This run uses the IHP SG13G2 PDK with a modified .lib file. The gates' delay, capacitance and power values were changed, so the results differ from those of the original IHP SG13G2. The other PDK files (.lef, .gds, wire RC) are unchanged.

File: src/rtl/pc_fetch_unit_if.sv
// Instruction-memory fetch bus between pc_fetch_unit (master) and instruction memory (slave).
// The bus carries one request and at most one outstanding response.

interface pc_fetch_unit_if;
  // Handshake: a request transfers on any cycle with imem_req && imem_gnt. While imem_req is
  // high and gnt is low, the master holds imem_addr constant. The response is a single-cycle
  // imem_rvalid pulse that carries imem_rdata. The response path has no backpressure.
  logic        imem_req;
  logic [63:0] imem_addr;
  logic        imem_gnt;
  logic        imem_rvalid;
  logic [31:0] imem_rdata;

  modport master (
    output imem_req,
    output imem_addr,
    input  imem_gnt,
    input  imem_rvalid,
    input  imem_rdata
  );

  modport slave (
    input  imem_req,
    input  imem_addr,
    output imem_gnt,
    output imem_rvalid,
    output imem_rdata
  );
endinterface

File: src/rtl/pc_fetch_unit.sv
// Architectural PC register and single-outstanding instruction fetch for the sequential core.
// Optional macro PC_MISALIGN_TRAP_EN adds the misalign output and a terminal TRAP state.

module pc_fetch_unit #(
  parameter logic [63:0] RESET_PC = 64'h0000_0000_0000_0000,
  parameter int unsigned TIMEOUT  = 255
) (
  input  logic                  clk,
  input  logic                  reset,
  input  logic [63:0]           next_pc,
  input  logic                  pc_update,
  pc_fetch_unit_if.master       mem,
  output logic [63:0]           pc_out,
  output logic [31:0]           instr,
  output logic                  instr_valid,
  output logic                  fetch_err,
`ifdef PC_MISALIGN_TRAP_EN
  output logic                  misalign,
`endif
  output logic [1:0]            fsm_state
);

  localparam logic [1:0] FETCH = 2'd0;
  localparam logic [1:0] WAIT  = 2'd1;
  localparam logic [1:0] HOLD  = 2'd2;
`ifdef PC_MISALIGN_TRAP_EN
  localparam logic [1:0] TRAP  = 2'd3;
`endif

  localparam logic [31:0] NOP      = 32'h0000_0013;
  // The counter value seen in the last WAIT cycle before a timeout is declared.
  localparam logic [15:0] CNT_LAST = 16'(TIMEOUT - 1);

  logic [1:0]  state;
  logic [15:0] cnt;

  // Gating with reset keeps the request low while reset is held, even though state is FETCH.
  assign mem.imem_req  = (state == FETCH) && !reset;
  assign mem.imem_addr = pc_out;
  assign fsm_state     = state;

  always_ff @(posedge clk) begin
    if (reset) begin
      state       <= FETCH;
      cnt         <= 16'd0;
      pc_out      <= RESET_PC;
      instr       <= NOP;
      instr_valid <= 1'b0;
      fetch_err   <= 1'b0;
`ifdef PC_MISALIGN_TRAP_EN
      misalign    <= 1'b0;
`endif
    end else begin
      fetch_err <= 1'b0;
      case (state)
        // rvalid is deliberately ignored here, so stale responses are dropped.
        FETCH: begin
          if (mem.imem_gnt) begin
            state <= WAIT;
            cnt   <= 16'd0;
          end
        end
        WAIT: begin
          if (mem.imem_rvalid) begin
            instr       <= mem.imem_rdata;
            instr_valid <= 1'b1;
            cnt         <= 16'd0;
            state       <= HOLD;
          end else if (cnt == CNT_LAST) begin
            fetch_err <= 1'b1;
            cnt       <= 16'd0;
            state     <= FETCH;
          end else begin
            cnt <= cnt + 16'd1;
          end
        end
        HOLD: begin
          if (pc_update) begin
            pc_out      <= next_pc;
            instr_valid <= 1'b0;
`ifdef PC_MISALIGN_TRAP_EN
            if (next_pc[1:0] != 2'b00) begin
              misalign <= 1'b1;
              state    <= TRAP;
            end else begin
              state <= FETCH;
            end
`else
            state <= FETCH;
`endif
          end
        end
`ifdef PC_MISALIGN_TRAP_EN
        TRAP: state <= TRAP;
`endif
        default: state <= FETCH;
      endcase
    end
  end

endmodule

File: src/flat_wrapper.sv
// flat-port wrapper written by rule: the top's interface ports become plain ports
module pc_fetch_unit_flat 
#(
  parameter logic [63:0] RESET_PC = 64'h0000_0000_0000_0000,
  parameter int unsigned TIMEOUT  = 255
)
  (clk, reset, next_pc, pc_update, pc_out, instr, instr_valid, fetch_err, fsm_state, mem_imem_req, mem_imem_addr, mem_imem_gnt, mem_imem_rvalid, mem_imem_rdata);
  pc_fetch_unit_if mem_i ();
  input  logic clk;
  input  logic reset;
  input  logic [63:0] next_pc;
  input  logic pc_update;
  output logic [63:0] pc_out;
  output logic [31:0] instr;
  output logic instr_valid;
  output logic fetch_err;
  output logic [1:0] fsm_state;
  output wire logic [$bits(mem_i.imem_req)-1:0] mem_imem_req;
  output wire logic [$bits(mem_i.imem_addr)-1:0] mem_imem_addr;
  input wire logic [$bits(mem_i.imem_gnt)-1:0] mem_imem_gnt;
  input wire logic [$bits(mem_i.imem_rvalid)-1:0] mem_imem_rvalid;
  input wire logic [$bits(mem_i.imem_rdata)-1:0] mem_imem_rdata;
  assign mem_imem_req = mem_i.imem_req;
  assign mem_imem_addr = mem_i.imem_addr;
  assign mem_i.imem_gnt = mem_imem_gnt;
  assign mem_i.imem_rvalid = mem_imem_rvalid;
  assign mem_i.imem_rdata = mem_imem_rdata;
  pc_fetch_unit #(.RESET_PC(RESET_PC), .TIMEOUT(TIMEOUT)) u_core (.clk(clk), .reset(reset), .next_pc(next_pc), .pc_update(pc_update), .mem(mem_i), .pc_out(pc_out), .instr(instr), .instr_valid(instr_valid), .fetch_err(fetch_err), .fsm_state(fsm_state));
endmodule
File: config.mk
export PLATFORM = ihp-sg13g2
export DESIGN_NAME = pc_fetch_unit_flat
export DESIGN_NICKNAME = d
export VERILOG_FILES = /design/src/rtl/pc_fetch_unit_if.sv /design/src/rtl/pc_fetch_unit.sv /design/src/flat_wrapper.sv
export SDC_FILE = /design/constraint.sdc
export NUM_CORES = 1
export LEC_CHECK = 0
export BUFFER_PORTS_ARGS = -buffer_cell sg13g2_buf_4
export CAP_MARGIN = 20
export CORE_UTILIZATION = 30
export CTS_BUF_LIST = sg13g2_buf_4
export DETAILED_ROUTE_END_ITERATION = 10
export GPL_ROUTABILITY_DRIVEN = 0
export LIB_FILES = /design/modified/sg13g2_stdcell_typ_1p20V_25C.lib
export PLACE_DENSITY_LB_ADDON = 0.3
export SYNTH_ARGS = -nofsm -noshare
export SYNTH_HDL_FRONTEND = slang
export SYNTH_SLANG_ARGS = --single-unit
File: constraint.sdc
create_clock -name clk -period 1.1 [get_ports clk]
set_clock_uncertainty 0.05 [all_clocks]
set_input_delay 0.11 -clock clk [delete_from_list [all_inputs] [get_ports clk]]
set_output_delay 0.11 -clock clk [all_outputs]
set_load 0.05 [all_outputs]
File: ihp-sg13g2_excerpts/config.mk
# Excerpt of ihp-sg13g2/config.mk
# The design's config.mk overrides what is set with ?=.
export DONT_USE_CELLS += \
sg13g2_lgcp_1 \
sg13g2_sighold \
sg13g2_slgcp_1 \
sg13g2_dfrbp_2
export CORE_MARGIN ?= 17.5
export PLACE_DENSITY ?= 0.65
export MIN_ROUTING_LAYER    ?= Metal2
export MAX_ROUTING_LAYER    ?= Metal5
File: ihp-sg13g2_excerpts/tech.lef
# Excerpt of ihp-sg13g2/lef/sg13g2_tech.lef
LAYER Metal2
  TYPE ROUTING ;
  DIRECTION VERTICAL ;
  PITCH 0.48 ;
  WIDTH 0.20 ;
END Metal2
LAYER Metal3
  TYPE ROUTING ;
  DIRECTION HORIZONTAL ;
  PITCH 0.42 ;
  WIDTH 0.20 ;
END Metal3
LAYER Metal4
  TYPE ROUTING ;
  DIRECTION VERTICAL ;
  PITCH 0.48 ;
  WIDTH 0.20 ;
END Metal4
LAYER Metal5
  TYPE ROUTING ;
  DIRECTION HORIZONTAL ;
  PITCH 0.42 ;
  WIDTH 0.20 ;
END Metal5
# Excerpt of ihp-sg13g2/lef/sg13g2_stdcell.lef
SITE CoreSite
  CLASS CORE ;
  SIZE 0.48 BY 3.78 ;
END CoreSite
File: ihp-sg13g2_excerpts/setRC.tcl
# Excerpt of ihp-sg13g2/setRC.tcl
# Resistance in kohm and capacitance in pF, per um of wire. Final timing uses extracted values instead.
set_layer_rc -layer Metal2 -resistance 2.53519E-03 -capacitance 1.69121E-04
set_layer_rc -layer Metal3 -resistance 1.54329E-03 -capacitance 1.82832E-04
set_layer_rc -layer Metal4 -resistance 6.31424E-04 -capacitance 1.66454E-04
set_layer_rc -layer Metal5 -resistance 6.84051E-04 -capacitance 8.57431E-05
set_wire_rc -signal -resistance 2.07259E-03 -capacitance 1.73072E-04
set_wire_rc -clock -resistance 2.48603E-03 -capacitance 1.44812E-04
File: ihp-sg13g2_excerpts/modified/cells.lib
/* modified .lib (not the original values) */
/* An excerpt, not the whole library; the values are the modified ones that the flow read. It holds,
   for a selection of cell families, the type with the most instances after synthesis of run 1. Some
   cells of the worst setup path after layout of run 1 are included. Some of that path's arcs have
   their delay table, with only the index points near the path's slews and loads. Further tables are
   examples, with their first few index points only. Other cells, attributes and tables are omitted.
   */
/* /design/modified/sg13g2_stdcell_typ_1p20V_25C.lib (modified) */
library (sg13g2_stdcell_typ_1p20V_25C) {
  delay_model : table_lookup;
  capacitive_load_unit (1,pf);
  leakage_power_unit : "1pW";
  time_unit : "1ns";
  voltage_unit : "1V";
  nom_voltage : 1.2;
  power_lut_template (POWER_7x7ds1) {
    variable_1 : input_transition_time;
    variable_2 : total_output_net_capacitance;
  }
  lu_table_template (TIMING_DELAY_7x7ds1) {
    variable_1 : input_net_transition;
    variable_2 : total_output_net_capacitance;
  }
  power_lut_template (passive_POWER_7x1ds1) {
    variable_1 : input_transition_time;
  }
  cell (sg13g2_a21oi_1) {
    area : 9.072;
    cell_leakage_power : 58.3833;
    pin (Y) {
      direction : "output";
      function : "!((A1*A2)+B1)";
      timing () {
        related_pin : "A1";
        timing_sense : negative_unate;
        timing_type : combinational;
        cell_rise (TIMING_DELAY_7x7ds1) {
          index_1 ("0.0186, 0.0966, 0.174");
          index_2 ("0.001, 0.0234");
          values ( \
            "0.03659, 0.139388", \
            "0.0566653, 0.164706", \
            "0.0676545, 0.185993" \
          );
        }
      }
      internal_power () {
        related_pin : "B1";
        rise_power (POWER_7x7ds1) {
          index_1 ("0.0186, 0.0966");
          index_2 ("0.001, 0.0234");
          values ( \
            "0.00222683, 0.00267113", \
            "0.0021678, 0.00242401" \
          );
        }
      }
    }
    pin (A1) {
      direction : "input";
      capacitance : 0.00304406;
    }
    pin (A2) {
      direction : "input";
      capacitance : 0.00307998;
    }
    pin (B1) {
      direction : "input";
      capacitance : 0.00290707;
    }
  }
  cell (sg13g2_and2_1) {
    area : 9.072;
    cell_leakage_power : 64.6767;
    pin (X) {
      direction : "output";
      function : "(A*B)";
      timing () {
        related_pin : "A";
        timing_sense : positive_unate;
        timing_type : combinational;
        cell_rise (TIMING_DELAY_7x7ds1) {
          index_1 ("0.0186, 0.0966");
          index_2 ("0.001, 0.0234, 0.039");
          values ( \
            "0.0371266, 0.0756459, 0.10012", \
            "0.0551528, 0.0942172, 0.118648" \
          );
        }
      }
    }
    pin (A) {
      direction : "input";
      capacitance : 0.00264426;
    }
    pin (B) {
      direction : "input";
      capacitance : 0.00263756;
    }
  }
  cell (sg13g2_buf_1) {
    area : 7.2576;
    cell_leakage_power : 90.4599;
    pin (X) {
      direction : "output";
      function : "A";
    }
    pin (A) {
      direction : "input";
      capacitance : 0.00278397;
    }
  }
  cell (sg13g2_buf_8) {
    area : 23.5872;
    pin (X) {
      direction : "output";
      function : "A";
      timing () {
        related_pin : "A";
        timing_sense : positive_unate;
        timing_type : combinational;
        cell_rise (TIMING_DELAY_7x7ds1) {
          index_1 ("0.0186, 0.0966, 0.174");
          index_2 ("0.001, 0.1872");
          values ( \
            "0.0536356, 0.123563", \
            "0.0899314, 0.160987", \
            "0.113545, 0.186486" \
          );
        }
      }
    }
    pin (A) {
      direction : "input";
      capacitance : 0.0105359;
    }
  }
  cell (sg13g2_dfrbpq_1) {
    area : 48.9888;
    cell_leakage_power : 301.204;
    pin (Q) {
      direction : "output";
      function : "IQ";
    }
    pin (CLK) {
      direction : "input";
      capacitance : 0.00379446;
      internal_power () {
        rise_power (passive_POWER_7x1ds1) {
          index_1 ("0.0186, 0.0966, 0.174");
          values ( \
            "0.0114887, 0.0110869, 0.0111144" \
          );
        }
      }
    }
    pin (D) {
      direction : "input";
      capacitance : 0.00194488;
    }
    pin (RESET_B) {
      direction : "input";
      capacitance : 0.00696872;
    }
    ff (IQ,IQN) {
      clear : "RESET_B'";
      clocked_on : "CLK";
      next_state : "D";
    }
  }
  cell (sg13g2_dfrbpq_2) {
    area : 50.8032;
    pin (Q) {
      direction : "output";
      function : "IQ";
      timing () {
        related_pin : "CLK";
        timing_sense : non_unate;
        timing_type : rising_edge;
        cell_fall (TIMING_DELAY_7x7ds1) {
          index_1 ("0.0186, 0.0966, 0.174");
          index_2 ("0.001, 0.0468");
          values ( \
            "0.123429, 0.169585", \
            "0.151236, 0.197339", \
            "0.169969, 0.216068" \
          );
        }
      }
    }
    pin (CLK) {
      direction : "input";
      capacitance : 0.00380731;
    }
    pin (D) {
      direction : "input";
      capacitance : 0.00194989;
    }
    pin (RESET_B) {
      direction : "input";
      capacitance : 0.00702909;
    }
    ff (IQ,IQN) {
      clear : "RESET_B'";
      clocked_on : "CLK";
      next_state : "D";
    }
  }
  cell (sg13g2_inv_1) {
    area : 5.4432;
    cell_leakage_power : 25.2013;
    pin (Y) {
      direction : "output";
      function : "!(A)";
      timing () {
        related_pin : "A";
        timing_sense : negative_unate;
        timing_type : combinational;
        cell_rise (TIMING_DELAY_7x7ds1) {
          index_1 ("0.0186, 0.0966");
          index_2 ("0.001, 0.0234");
          values ( \
            "0.0119275, 0.0492402", \
            "0.0231034, 0.0738798" \
          );
        }
      }
    }
    pin (A) {
      direction : "input";
      capacitance : 0.00355564;
    }
  }
  cell (sg13g2_mux2_1) {
    area : 18.144;
    cell_leakage_power : 140.413;
    pin (X) {
      direction : "output";
      function : "(!S*A0)+(S*A1)";
      timing () {
        related_pin : "A0";
        timing_sense : positive_unate;
        timing_type : combinational;
        cell_rise (TIMING_DELAY_7x7ds1) {
          index_1 ("0.0186, 0.0966, 0.174");
          index_2 ("0.001, 0.0234, 0.039");
          values ( \
            "0.0474351, 0.0898365, 0.116489", \
            "0.068758, 0.111359, 0.138069", \
            "0.083268, 0.126405, 0.153201" \
          );
        }
      }
    }
    pin (A0) {
      direction : "input";
      capacitance : 0.00361472;
    }
    pin (A1) {
      direction : "input";
      capacitance : 0.00374999;
    }
    pin (S) {
      direction : "input";
      capacitance : 0.0065654;
    }
  }
  cell (sg13g2_nand2_1) {
    area : 7.2576;
    cell_leakage_power : 38.9979;
    pin (Y) {
      direction : "output";
      function : "!(A*B)";
      timing () {
        related_pin : "B";
        timing_sense : negative_unate;
        timing_type : combinational;
        cell_fall (TIMING_DELAY_7x7ds1) {
          index_1 ("0.0186, 0.0966, 0.174");
          index_2 ("0.001, 0.0234, 0.039");
          values ( \
            "0.0234908, 0.0858773, 0.128546", \
            "0.0399952, 0.11059, 0.153784", \
            "0.0495607, 0.131561, 0.176881" \
          );
        }
      }
      internal_power () {
        related_pin : "B";
        rise_power (POWER_7x7ds1) {
          index_1 ("0.0186, 0.0966, 0.174");
          index_2 ("0.001, 0.0234, 0.039");
          values ( \
            "0.00341431, 0.00367255, 0.00362935", \
            "0.00314729, 0.00343428, 0.00344337", \
            "0.00335092, 0.00332634, 0.00339129" \
          );
        }
      }
    }
    pin (A) {
      direction : "input";
      capacitance : 0.00303023;
    }
    pin (B) {
      direction : "input";
      capacitance : 0.00312703;
    }
  }
  cell (sg13g2_nor2_1) {
    area : 7.2576;
    cell_leakage_power : 63.0219;
    pin (Y) {
      direction : "output";
      function : "!(A+B)";
    }
    pin (A) {
      direction : "input";
      capacitance : 0.00367922;
    }
    pin (B) {
      direction : "input";
      capacitance : 0.00353206;
    }
  }
  cell (sg13g2_nor2_2) {
    area : 10.8864;
    pin (Y) {
      direction : "output";
      function : "!(A+B)";
      timing () {
        related_pin : "A";
        timing_sense : negative_unate;
        timing_type : combinational;
        cell_rise (TIMING_DELAY_7x7ds1) {
          index_1 ("0.0186, 0.0966");
          index_2 ("0.0234, 0.039");
          values ( \
            "0.0658459, 0.0939672", \
            "0.0848768, 0.113492" \
          );
        }
      }
    }
    pin (A) {
      direction : "input";
      capacitance : 0.00702202;
    }
    pin (B) {
      direction : "input";
      capacitance : 0.00678123;
    }
  }
  cell (sg13g2_o21ai_1) {
    area : 9.072;
    cell_leakage_power : 103.845;
    pin (Y) {
      direction : "output";
      function : "!((A1+A2)*B1)";
      timing () {
        related_pin : "A1";
        timing_sense : negative_unate;
        timing_type : combinational;
        cell_rise (TIMING_DELAY_7x7ds1) {
          index_1 ("0.0186, 0.0966, 0.174");
          index_2 ("0.001, 0.0234");
          values ( \
            "0.043447, 0.145358", \
            "0.0619764, 0.166421", \
            "0.0740246, 0.184447" \
          );
        }
      }
    }
    pin (A1) {
      direction : "input";
      capacitance : 0.00313554;
    }
    pin (A2) {
      direction : "input";
      capacitance : 0.00310676;
    }
    pin (B1) {
      direction : "input";
      capacitance : 0.00298496;
    }
  }
  cell (sg13g2_or3_1) {
    area : 12.7008;
    cell_leakage_power : 91.4423;
    pin (X) {
      direction : "output";
      function : "(A+B+C)";
      timing () {
        related_pin : "A";
        timing_sense : positive_unate;
        timing_type : combinational;
        cell_rise (TIMING_DELAY_7x7ds1) {
          index_1 ("0.0186, 0.0966");
          index_2 ("0.001, 0.0234, 0.039");
          values ( \
            "0.0542274, 0.111045, 0.147762", \
            "0.0885713, 0.145721, 0.182403" \
          );
        }
      }
    }
    pin (A) {
      direction : "input";
      capacitance : 0.002698;
    }
    pin (B) {
      direction : "input";
      capacitance : 0.00262874;
    }
    pin (C) {
      direction : "input";
      capacitance : 0.0024992;
    }
  }
  cell (sg13g2_tiehi) {
    area : 7.2576;
    cell_leakage_power : 42.3883;
    pin (L_HI) {
      direction : "output";
      function : "1";
    }
  }
  cell (sg13g2_xor2_1) {
    area : 14.5152;
    cell_leakage_power : 109.042;
    pin (X) {
      direction : "output";
      function : "(A^B)";
      timing () {
        related_pin : "A";
        timing_sense : non_unate;
        timing_type : combinational;
        cell_rise (TIMING_DELAY_7x7ds1) {
          index_1 ("0.0186, 0.0966");
          index_2 ("0.001, 0.0234");
          values ( \
            "0.0369975, 0.12012", \
            "0.0550239, 0.140973" \
          );
        }
      }
    }
    pin (A) {
      direction : "input";
      capacitance : 0.00586018;
    }
    pin (B) {
      direction : "input";
      capacitance : 0.00523832;
    }
  }
}
# results with the modified .lib
# --- The excerpt's cells in the synthesized netlist of run 1 ---
synth_cell_usage:
  columns: ["cell", "count", "area_um2"]
  rows:
  - ["nand2_1", 197, 1429.7]
  - ["dfrbpq_1", 116, 5682.7]
  - ["a21oi_1", 102, 925.3]
  - ["buf_1", 78, 566.1]
  - ["mux2_1", 9, 163.3]
  - ["nor2_1", 9, 65.3]
  - ["o21ai_1", 7, 63.5]
  - ["xor2_1", 5, 72.6]
  - ["and2_1", 5, 45.4]
  - ["inv_1", 5, 27.2]
  - ["or3_1", 4, 50.8]
  - ["buf_8", 2, 47.2]
  - ["tiehi", 1, 7.3]
  - ["other types (19)", 65, 703.9]
  - ["total", 605, 9850.3]

# --- Slew, load and delay along the final worst setup path of run 1 ---
# Loads are pin plus wire capacitance. Wire resistance can move a delay away from a plain table lookup.
layout_launch:
  path_kind: "register to register"
  launch_clock_arrival_ns: 0.3884
layout_arcs:
  columns: ["cell", "arc", "edges", "input_wire_delay_ns", "input_slew_ns", "fanout", "output_load_pF", "arc_delay_ns"]
  rows:
  - ["dfrbpq_2", "CLK->Q", "rise->fall", 0.0000, 0.0386, 6, 0.0258, 0.1552]
  - ["nand2b_2", "A_N->Y", "fall->fall", 0.0003, 0.0385, 4, 0.0183, 0.0892]
  - ["nor2_2", "A->Y", "fall->rise", 0.0001, 0.0472, 2, 0.0250, 0.0755]
  - ["buf_8", "A->X", "rise->rise", 0.0002, 0.0728, 6, 0.0288, 0.0892]
  - ["nand2_1", "B->Y", "rise->fall", 0.0007, 0.0282, 1, 0.0044, 0.0353]
  - ["dlygate4sd3_1", "A->X", "fall->fall", 0.0000, 0.0248, 1, 0.0055, 0.3628]
  - ["a21oi_1", "A1->Y", "fall->rise", 0.0000, 0.0419, 1, 0.0032, 0.0529]
layout_path_end:
  t_arrival_ns: 1.2500
  required_time_ns: 1.3379
  path_slack_ns: 0.0879

# results with the modified .lib
==> results of run 1 <==
[final cells by class]
| cell class | count | area, um2 |
|---|---|---|
| clock buffers | 49 | 711 |
| clock inverters | 12 | 65.3 |
| fillers | 1793 | 15300 |
| inverters | 5 | 27.2 |
| multi-input cells | 378 | 3300 |
| flip-flops and latches | 116 | 5690 |
| tie cells | 116 | 842 |
| repair buffers | 431 | 6160 |
[cell families after synthesis]
kind of cell    share of synthesized area (%)
compound gates                           10.6
mux                                      1.66
buf+inv                                  8.92
xor+xnor                                0.737
other cells                            0.0737
flops                                    57.7
simple gates                             20.3
[how the worst min path moves through the flow]
| stage | startpoint | endpoint | slack (ns) | cells after the start |
|---|---|---|---|---|
| final | reset | u_core.cnt[8]$_SDFFE_PP0P_ | 0.04 | 4 |
| after global routing | reset | u_core.cnt[8]$_SDFFE_PP0P_ | 0.01 | 4 |
| after CTS | reset | u_core.mem.imem_addr[31]$_SDFFE_PP0P_ | 0.005 | 4 |
| after detailed placement | u_core.instr[7]$_SDFFE_PP0P_ | u_core.instr[7]$_SDFFE_PP0P_ | 0.16 | 2 |
| after global placement | u_core.instr[17]$_SDFFE_PP0P_ | u_core.instr[17]$_SDFFE_PP0P_ | 0.16 | 2 |
| after floorplan | mem_imem_gnt | u_core.fsm_state[0]$_SDFFE_PP0P_ | 0.13 | 2 |
[critical path, cell delays in order, from the launching register on]
cell and delay, ns:
dfrbpq_2 0.16, nand2b_2 0.09, nor2_2 0.08, buf_8 0.09, nand2_1 0.04, dlygate4sd3_1 0.36, a21oi_1 0.05
[Yosys cell counts, drive strengths merged]
master,number
a21o,2
a21oi,102
a22oi,3
and2,5
and3,1
and4,2
buf,105
dfrbpq,116
inv,5
mux2,9
nand2,198
nand2b,3
nand3,4
nand4,4
nor2,9
nor2b,3
nor3,6
nor4,5
o21ai,7
or2,5
or3,4
or4,1
tiehi,1
xor2,5
[where the power goes]
group / switching (mW) / internal, mW / total (mW)
Clock: 1.45 / 2.73 / 4.17
Sequential: 0.0482 / 6.03 / 6.08
Combinational: 0.548 / 0.937 / 1.48
Total: 2.04 / 9.70 / 11.7
[sequential cells by signal, summed over array words and instances (netlist names)]
name                  cells
u_core.fetch_err          1
u_core.instr_valid        1
u_core.cnt               16
u_core.mem.imem_addr     64
u_core.instr             32
u_core.fsm_state          2
[routing by layer]
metal	vias to the layer above	global-route usage [%]
Metal1	2880	-
Metal2	2385	18.5
Metal3	24	13.0
Metal4	0	0
Metal5	-	0
[through the flow]
step	area, um2	instances	setup TNS [ns]	setup slack [ns]
2_1_floorplan	10700	720	0	0.113
3_3_place_gp	14100	932	0	0.191
3_5_place_dp	14100	932	0	0.184
4_1_cts	16700	1102	0	0.0182
5_1_grt	16800	1107	-0.00461	-0.00461
6_report	16800	1107	0	0.0879
[timing repair]
action                     CTS  global route
hold endpoints to repair   108             5
hold buffers               109             2
setup endpoints to repair    0             7
resized for setup            0            10
setup buffers                0             3
==> results.md, run 1 <==
* I/O Pins at 266
* Max Cap Viol at 0
* Pwr dens at 699 nW/um2
* # setup viols final at 0
* CTS max path bufs at 3
* Drt first pass iters at 4
* Crit-path max FO at 6
* Max layer used: Metal4
* All-Layer GR Usage at 7.75%
* Number of routed nets with antenna violations at 0
* Fin. Hold Viols at 0
* Synth top area share at 57.7%
* CP endpoint kind: flip-flop
* R2R Setup Slk at 0.09 ns
* Syn Inst Count at 605
* CTS root buf: buf_4
* Worst vdd ir at 0.0139 V
* Seq cells post-synth at 116
* Htree depth at 5
* Leading area contributor after synthesis: dfrbpq_1
* R2R depth at 6
* Initial antenna violation count at 0
* Share of cells above drive strength 1 at 31.1%
* Crit path required time at 1.34 ns
* Clock-pin slew on the worst setup and hold paths at 0.04 ns
* Die area at 46700 um2
* First-pass GRT wire length at 41200 um
* Startpoint types: flip-flop
* WHS at 0.0373 ns
* Core ar. at 32100 um2
* Pins over their fanout limit at 1
* Syn_area_per_cell at 16.3 um2
* Final worst path period share at 92.0%
* Initial drt markers at 172
* Number of global-route vias before repair at 5769
* Overall Power at 11.7 mW
* Seq/Total Area, Yosys at 57.7%
* Slew margin rel. at 90.6%
* Max-slew violations at 0
* Critical path endpoint: u_core.instr[20]$_SDFFE_PP0P_
* Commonest cells after routing, fill and taps aside: buf_4 (314), nand2_1 (197), tiehi (116)
* Via count at 5289
* Initial Utilization at 30.7%
* Pleak at 802 nW
* Distinct cells, synth at 32
* Setup CP Type: flip-flop to flip-flop
* HPWL Detailed at 20500 um
* Metal4 WL at 74 um
* Die X at 216 um
* Cell row count at 47
* Yosys warnings at 1
* Pin count of the biggest net entering global routing at 17
* Status: finished, violations left
* Total global routing overflow at 0
* WL Metal2 at 14500 um
* CTS tree: done
* Metal3 wire len at 12700 um
* CTS Buf Count at 49
* Area Overhead vs Synth at 70.4%
* Worst reg2reg path startpoint: u_core.fsm_state[1]$_SDFFE_PP0P_
* CTS Sinks at 116
* Reg2reg end: u_core.instr[20]$_SDFFE_PP0P_
* WP data arrival at 1.25 ns
* Final nets at 1198
* Clk Latency, worst-skew pair at 0.39 ns
* Routed WL per cell at 24.6 um
* Tapcell Cnt at 0
* Crit path from: u_core.fsm_state[1]$_SDFFE_PP0P_
* Hold crit path type: primary input to flip-flop
* Largest cells by area after synthesis: dfrbpq_1 (58%), nand2_1 (15%), a21oi_1 (9.4%)
* Port Buffers at 265
* Ant. Diodes at 0
* Achievable frequency at 0.988 GHz
* Most common cell after layout, fill and taps aside: buf_4
* Post-Syn Area at 9850 um2
* # DRC at 0
* Routed wire length at 27300 um
* Least-Margin Pin Slew at 0.237 ns
* Failing checks: fanout limit
* Crit path time final at 1.01 ns
* Vias/cell at 4.78
* Final core occ at 52.4%
* Die height at 216 um
(Power assumes the default switching activity.)
==> inputs of run 2 (changes only) <==
--- a/config.mk
+++ b/config.mk
@@ -7,7 +7,7 @@
 export LEC_CHECK = 0
 export BUFFER_PORTS_ARGS = -buffer_cell sg13g2_buf_4
 export CAP_MARGIN = 20
-export CORE_UTILIZATION = 30
+export CORE_UTILIZATION = 25
 export CTS_BUF_LIST = sg13g2_buf_4
 export DETAILED_ROUTE_END_ITERATION = 10
 export GPL_ROUTABILITY_DRIVEN = 0
==> constraint.sdc (replaced) <==
create_clock -name clk -period 0.9 [get_ports clk]
set_clock_uncertainty 0.05 [all_clocks]
set_input_delay 0.09 -clock clk [delete_from_list [all_inputs] [get_ports clk]]
set_output_delay 0.09 -clock clk [all_outputs]
set_load 0.05 [all_outputs]
# results with the modified .lib
==> results.md, run 2 (synthesized netlist as in run 1, its figures left out) <==
* I/O Pins at 266
* Initial drt markers at 192
* R2R Setup Slk at 0.02 ns
* Pin count of the biggest net entering global routing at 17
* Failing checks: fanout limit, setup timing
* Achievable frequency at 1.09 GHz
* Die height at 234 um
* Worst hold endpoint: u_core.mem.imem_addr[10]$_SDFFE_PP0P_
* Startpoint types: flip-flop
* Ant. Diodes at 0
* Final worst path period share at 102%
* Status: finished, violations left
* Crit path time final at 0.914 ns
* CP endpoint kind: output pin
* Cell breakdown of the critical path: buf_8 -> nor3_2 -> buf_8
* Register area at 5710 um2
* Least-Margin Pin Slew at 0.198 ns
* Fill cell total of the finished layout at 2323
* Area Overhead vs Synth at 74.4%
* Max Cap Viol at 0
* DP Area at 14300 um2
* Final core occ at 44.1%
* Worst vdd ir at 0.0165 V
* Finished layout cell area at 17200 um2
* Die area at 54500 um2
* Hold crit path type: primary input to flip-flop
* Multi-input gate area at 3300 um2
* Via count at 5257
* Pins over their fanout limit at 1
* # setup viols final at 1
* Vias/cell at 4.74
* Routed wire length at 28200 um
* Clk Latency, worst-skew pair at 0.38 ns
* WL Metal2 at 15700 um
* Hold depth at 4
* Drt first pass iters at 4
* Htree depth at 5
* Clock-pin slew on the worst setup and hold paths at 0.04 ns
* CTS tree: done
* Setup CP Type: flip-flop to output pin
* WHS at 0.159 ns
* Tapcell Cnt at 0
* CTS root buf: buf_4
* Reg2reg end: u_core.cnt[7]$_SDFFE_PP0P_
* Initial Utilization at 25.3%
* Number of global-route vias before repair at 5678
* Routed WL per cell at 25.4 um
* Die X at 234 um
* Crit path required time at 0.76 ns
* R2R depth at 7
* HPWL Detailed at 21400 um
* Core ar. at 39000 um2
* Setup TNS at -0.0140 ns
* Commonest cells after routing, fill and taps aside: buf_4 (288), nand2_1 (197), tiehi (116)
* Metal4 WL at 267 um
* Worst stage delay on the critical path at 0.15 ns
* Pwr dens at 841 nW/um2
* Max layer used: Metal5
* Overall Power at 14.4 mW
* First-pass GRT wire length at 41900 um
* CTS Sinks at 116
* Cell row count at 52
* RSZ-0062 raised after global routing: yes
* Final nets at 1200
* Crit-path max FO at 3
* Max-slew violations at 0
* Worst hold path startpoint: next_pc[10]
* Metal3 wire len at 12200 um
* Slew margin rel. at 92.1%
* Total global routing overflow at 0
* Final setup margin at -0.0140 ns
* Slowest cell on crit path: dfrbpq_2
* CTS max path bufs at 3
* Port Buffers at 265
* Fin. Hold Viols at 0
* Max reg flops at 64
* CTS Buf Count at 49
* Worst reg2reg path startpoint: u_core.fsm_state[1]$_SDFFE_PP0P_
* Initial antenna violation count at 0
* Number of routed nets with antenna violations at 0
* Critical path's most frequent cell: buf_8
* # DRC at 0
* Share of cells above drive strength 1 at 34.4%
* Pleak at 1110 nW
* All-Layer GR Usage at 6.74%
* WP data arrival at 0.77 ns
* Most common cell after layout, fill and taps aside: buf_4
[run 2: changes by cell type in the layout (fill, tap and decap cells not counted), moves of 11 or more]
cell	change
dlygate4sd3_1	-11
buf_2	+13
buf_4	-26
dfrbpq_2	+14
buf_1	-11
buf_8	+37
dfrbpq_1	-14
[run 2: power breakdown]
group	internal, mW	total [mW]	switching, mW
logic	1.20	1.89	0.682
registers	7.38	7.44	0.0648
clock network	3.34	5.12	1.78
[run 2: how the worst max path moves through the flow]
stage                                                  endpoint                             start  cells after the start
after detailed placement  u_core.mem.imem_addr[31]$_SDFFE_PP0P_                             reset                      6
after global routing                               mem_imem_req  u_core.fsm_state[1]$_SDFFE_PP0P_                      3
after global placement    u_core.mem.imem_addr[61]$_SDFFE_PP0P_  u_core.fsm_state[1]$_SDFFE_PP0P_                      6
final                                              mem_imem_req  u_core.fsm_state[1]$_SDFFE_PP0P_                      3
after floorplan                     u_core.cnt[12]$_SDFFE_PP0P_  u_core.fsm_state[0]$_SDFFE_PP0P_                      6
after CTS                                          mem_imem_req  u_core.fsm_state[1]$_SDFFE_PP0P_                      3
[run 2: layout make-up]
class	instances	share of cell area [%]
clock buffer	49	4.14
sequential	116	33.3
inverter	5	0.158
clock inverter	13	0.412
timing repair buffer	433	37.9
multi-input combinational	378	19.2
tie	116	4.90
[run 2: repair_timing]
action                                  4_1_cts  5_1_grt
setup buffers                                 9        0
hold endpoints to repair                    102        0
endpoints found under the setup margin        2       94
cloned                                        0        0
pin swaps                                     1        3
resized for setup                             6       65
hold buffers                                100        0
[run 2: metal layers]
layer	track usage, %	vias to the layer above
Metal5	0	-
Metal4	0.152	4
Metal1	-	2893
Metal2	16.7	2310
Metal3	10.7	50
[run 2: critical path: cells and delay by family (launching register included)]
kind / cells / cell delay, ns
buf+inv: 2 / 0.17
flops: 1 / 0.15
simple gates: 1 / 0.07
[run 2: metrics by stage]
step	cells	worst slack, ns
CTS	1112	-0.0487
floorplan	720	0.00149
global placement	938	0.0615
detailed placement	941	-0.0143
global route	1110	-0.106
finish	1110	-0.0140
==> inputs of run 3 (changes only) <==
--- a/config.mk
+++ b/config.mk
@@ -5,6 +5,7 @@
 export SDC_FILE = /design/constraint.sdc
 export NUM_CORES = 1
 export LEC_CHECK = 0
+export ABC_CLOCK_PERIOD_IN_PS = 900
 export BUFFER_PORTS_ARGS = -buffer_cell sg13g2_buf_4
 export CAP_MARGIN = 20
 export CORE_UTILIZATION = 25
@@ -13,6 +14,7 @@
 export GPL_ROUTABILITY_DRIVEN = 0
 export LIB_FILES = /design/modified/sg13g2_stdcell_typ_1p20V_25C.lib
 export PLACE_DENSITY_LB_ADDON = 0.3
+export REMOVE_ABC_BUFFERS = 1
 export SYNTH_ARGS = -nofsm -noshare
 export SYNTH_HDL_FRONTEND = slang
 export SYNTH_SLANG_ARGS = --single-unit
==> constraint.sdc (replaced) <==
create_clock -name clk -period 0.9 [get_ports clk]
set_clock_uncertainty 0.05 [all_clocks]
set_input_delay 0.135 -clock clk [delete_from_list [all_inputs] [get_ports clk]]
set_output_delay 0.135 -clock clk [all_outputs]
set_load 0.05 [all_outputs]
# results with the modified .lib
==> results.md, run 3 (synthesized netlist as in run 1, its figures left out) <==
* Status: finished, violations left
* Failing checks: hold timing, fanout limit, setup timing
* HPWL Detailed at 21400 um
* Area Overhead vs Synth at 92.2%
* Tapcell Cnt at 0
* CP endpoint kind: output pin
* Share of cells above drive strength 1 at 40.8%
* DP Area at 14500 um2
* I/O Pins at 266
* Pleak at 1080 nW
* Clk Latency, worst-skew pair at 0.38 ns
* Cell row count at 52
* Max reg flops at 64
* All-Layer GR Usage at 6.84%
* Final nets at 1218
* CTS max path bufs at 3
* Worst reg2reg path startpoint: u_core.fsm_state[1]$_SDFFE_PP0P_
* Routed wire length at 29600 um
* Startpoint types: flip-flop
* CTS tree: done
* Worst vdd ir at 0.0177 V
* Setup TNS at -0.202 ns
* Crit-path max FO at 3
* RSZ-0062 raised after global routing: yes
* Commonest cells after routing, fill and taps aside: nand2_1 (191), buf_8 (175), buf_4 (167)
* Least-Margin Pin Slew at 0.211 ns
* Hold crit path type: primary input to flip-flop
* R2R depth at 7
* Core ar. at 39000 um2
* Achievable frequency at 1.02 GHz
* Hold depth at 4
* Clock-pin slew on the worst setup and hold paths at 0.04 ns
* Worst hold path startpoint: reset
* Initial drt markers at 307
* Number of global-route vias before repair at 5767
* Drt first pass iters at 4
* Max-slew violations at 0
* Overall Power at 14.8 mW
* Max Cap Viol at 0
* Pin count of the biggest net entering global routing at 17
* Die area at 54500 um2
* Most common cell after layout, fill and taps aside: nand2_1
* WHS at -0.0200 ns
* Port Buffers at 265
* Pins over their fanout limit at 1
* Post-CTS Hold Buffers at 101
* Slew margin rel. at 91.6%
* Crit path required time at 0.71 ns
* Crit path from: u_core.fsm_state[1]$_SDFFE_PP0P_
* Final setup margin at -0.0834 ns
* CTS Buf Count at 49
* Initial Utilization at 25.3%
* Initial antenna violation count at 0
* Fin. Hold Viols at 2
* Htree depth at 5
* Routed WL per cell at 26.3 um
* Total global routing overflow at 0
* CTS Sinks at 116
* Ant. Diodes at 0
* WP data arrival at 0.80 ns
* Number of routed nets with antenna violations at 0
* Crit path time final at 0.983 ns
* Die height at 234 um
* Vias/cell at 4.84
* Pwr dens at 781 nW/um2
* Setup WS pre-CTS at -0.0742 ns
* # setup viols final at 3
* # DRC at 0
* CTS root buf: buf_4
* Via count at 5460
* Finished layout cell area at 18900 um2
* Setup CP Type: flip-flop to output pin
* First-pass GRT wire length at 42400 um
* Die X at 234 um
* Final worst path period share at 109%
run 3: cell types whose count changed in the layout (fill, tap and decap cells not counted), moves of 6 or more:
cell	previous run	this run
buf_8	42	175
buf_1	28	36
nand2_2	1	7
dfrbpq_2	16	72
buf_4	288	167
dfrbpq_1	100	44
nand2_1	197	191
buf_2	24	16
run 3: layout make-up:
cell class	count	area, um2
fill	2200	20000
clock inverter	12	65.3
timing repair buffer	451	8120
clock buffer	49	711
sequential	116	5810
tie	116	842
inverter	5	27.2
multi-input combinational	378	3350
run 3: power breakdown:
| group | total [mW] | internal, mW | switching, mW |
|---|---|---|---|
| clock network | 5.11 | 3.33 | 1.77 |
| logic | 2.19 | 1.48 | 0.709 |
| registers | 7.49 | 7.40 | 0.0867 |
| total | 14.8 | 12.2 | 2.57 |
run 3: worst paths after layout:
| path | endpoint | slack, ns |
|---|---|---|
| max | mem_imem_req | -0.08 |
| min | u_core.cnt[1]$_SDFFE_PP0P_ | -0.02 |
| max reg2reg | u_core.cnt[3]$_SDFFE_PP0P_ | 0 |
| min reg2reg | u_core.cnt[14]$_SDFFE_PP0P_ | 0.17 |
run 3: per-layer routing:
metal | routed length, um | share of wire, % | up-vias | global-route usage (%)
Metal1 | - | - | 2924 | -
Metal2 | 17100 | 58 | 2476 | 17.4
Metal3 | 12100 | 41 | 60 | 10.5
Metal4 | 436 | 1.5 | 0 | 0.144
Metal5 | 0 | 0 | - | 0
run 3: repair_timing:
| item | in CTS | in global routing |
|---|---|---|
| resized for setup | 118 | 155 |
| endpoints found under the hold margin | 103 | 3 |
| pin swaps | 2 | 4 |
| setup buffers | 4 | 15 |
| setup endpoints to repair | 77 | 201 |
run 3: worst max-delay path, cell delays in order (launching register included):
cell	delay, ns
dfrbpq_2	0.15
buf_8	0.07
nor3_2	0.09
buf_8	0.11
run 3: metrics by stage:
step           cells  utilization [%]  hold slack, ns
2_1_floorplan    615                -           0.124
3_3_place_gp     945             37.2           0.161
3_5_place_dp     946             37.2           0.160
4_1_cts         1112             45.6         -0.0226
5_1_grt         1127             48.6         -0.0341
6_report        1127             48.6         -0.0200
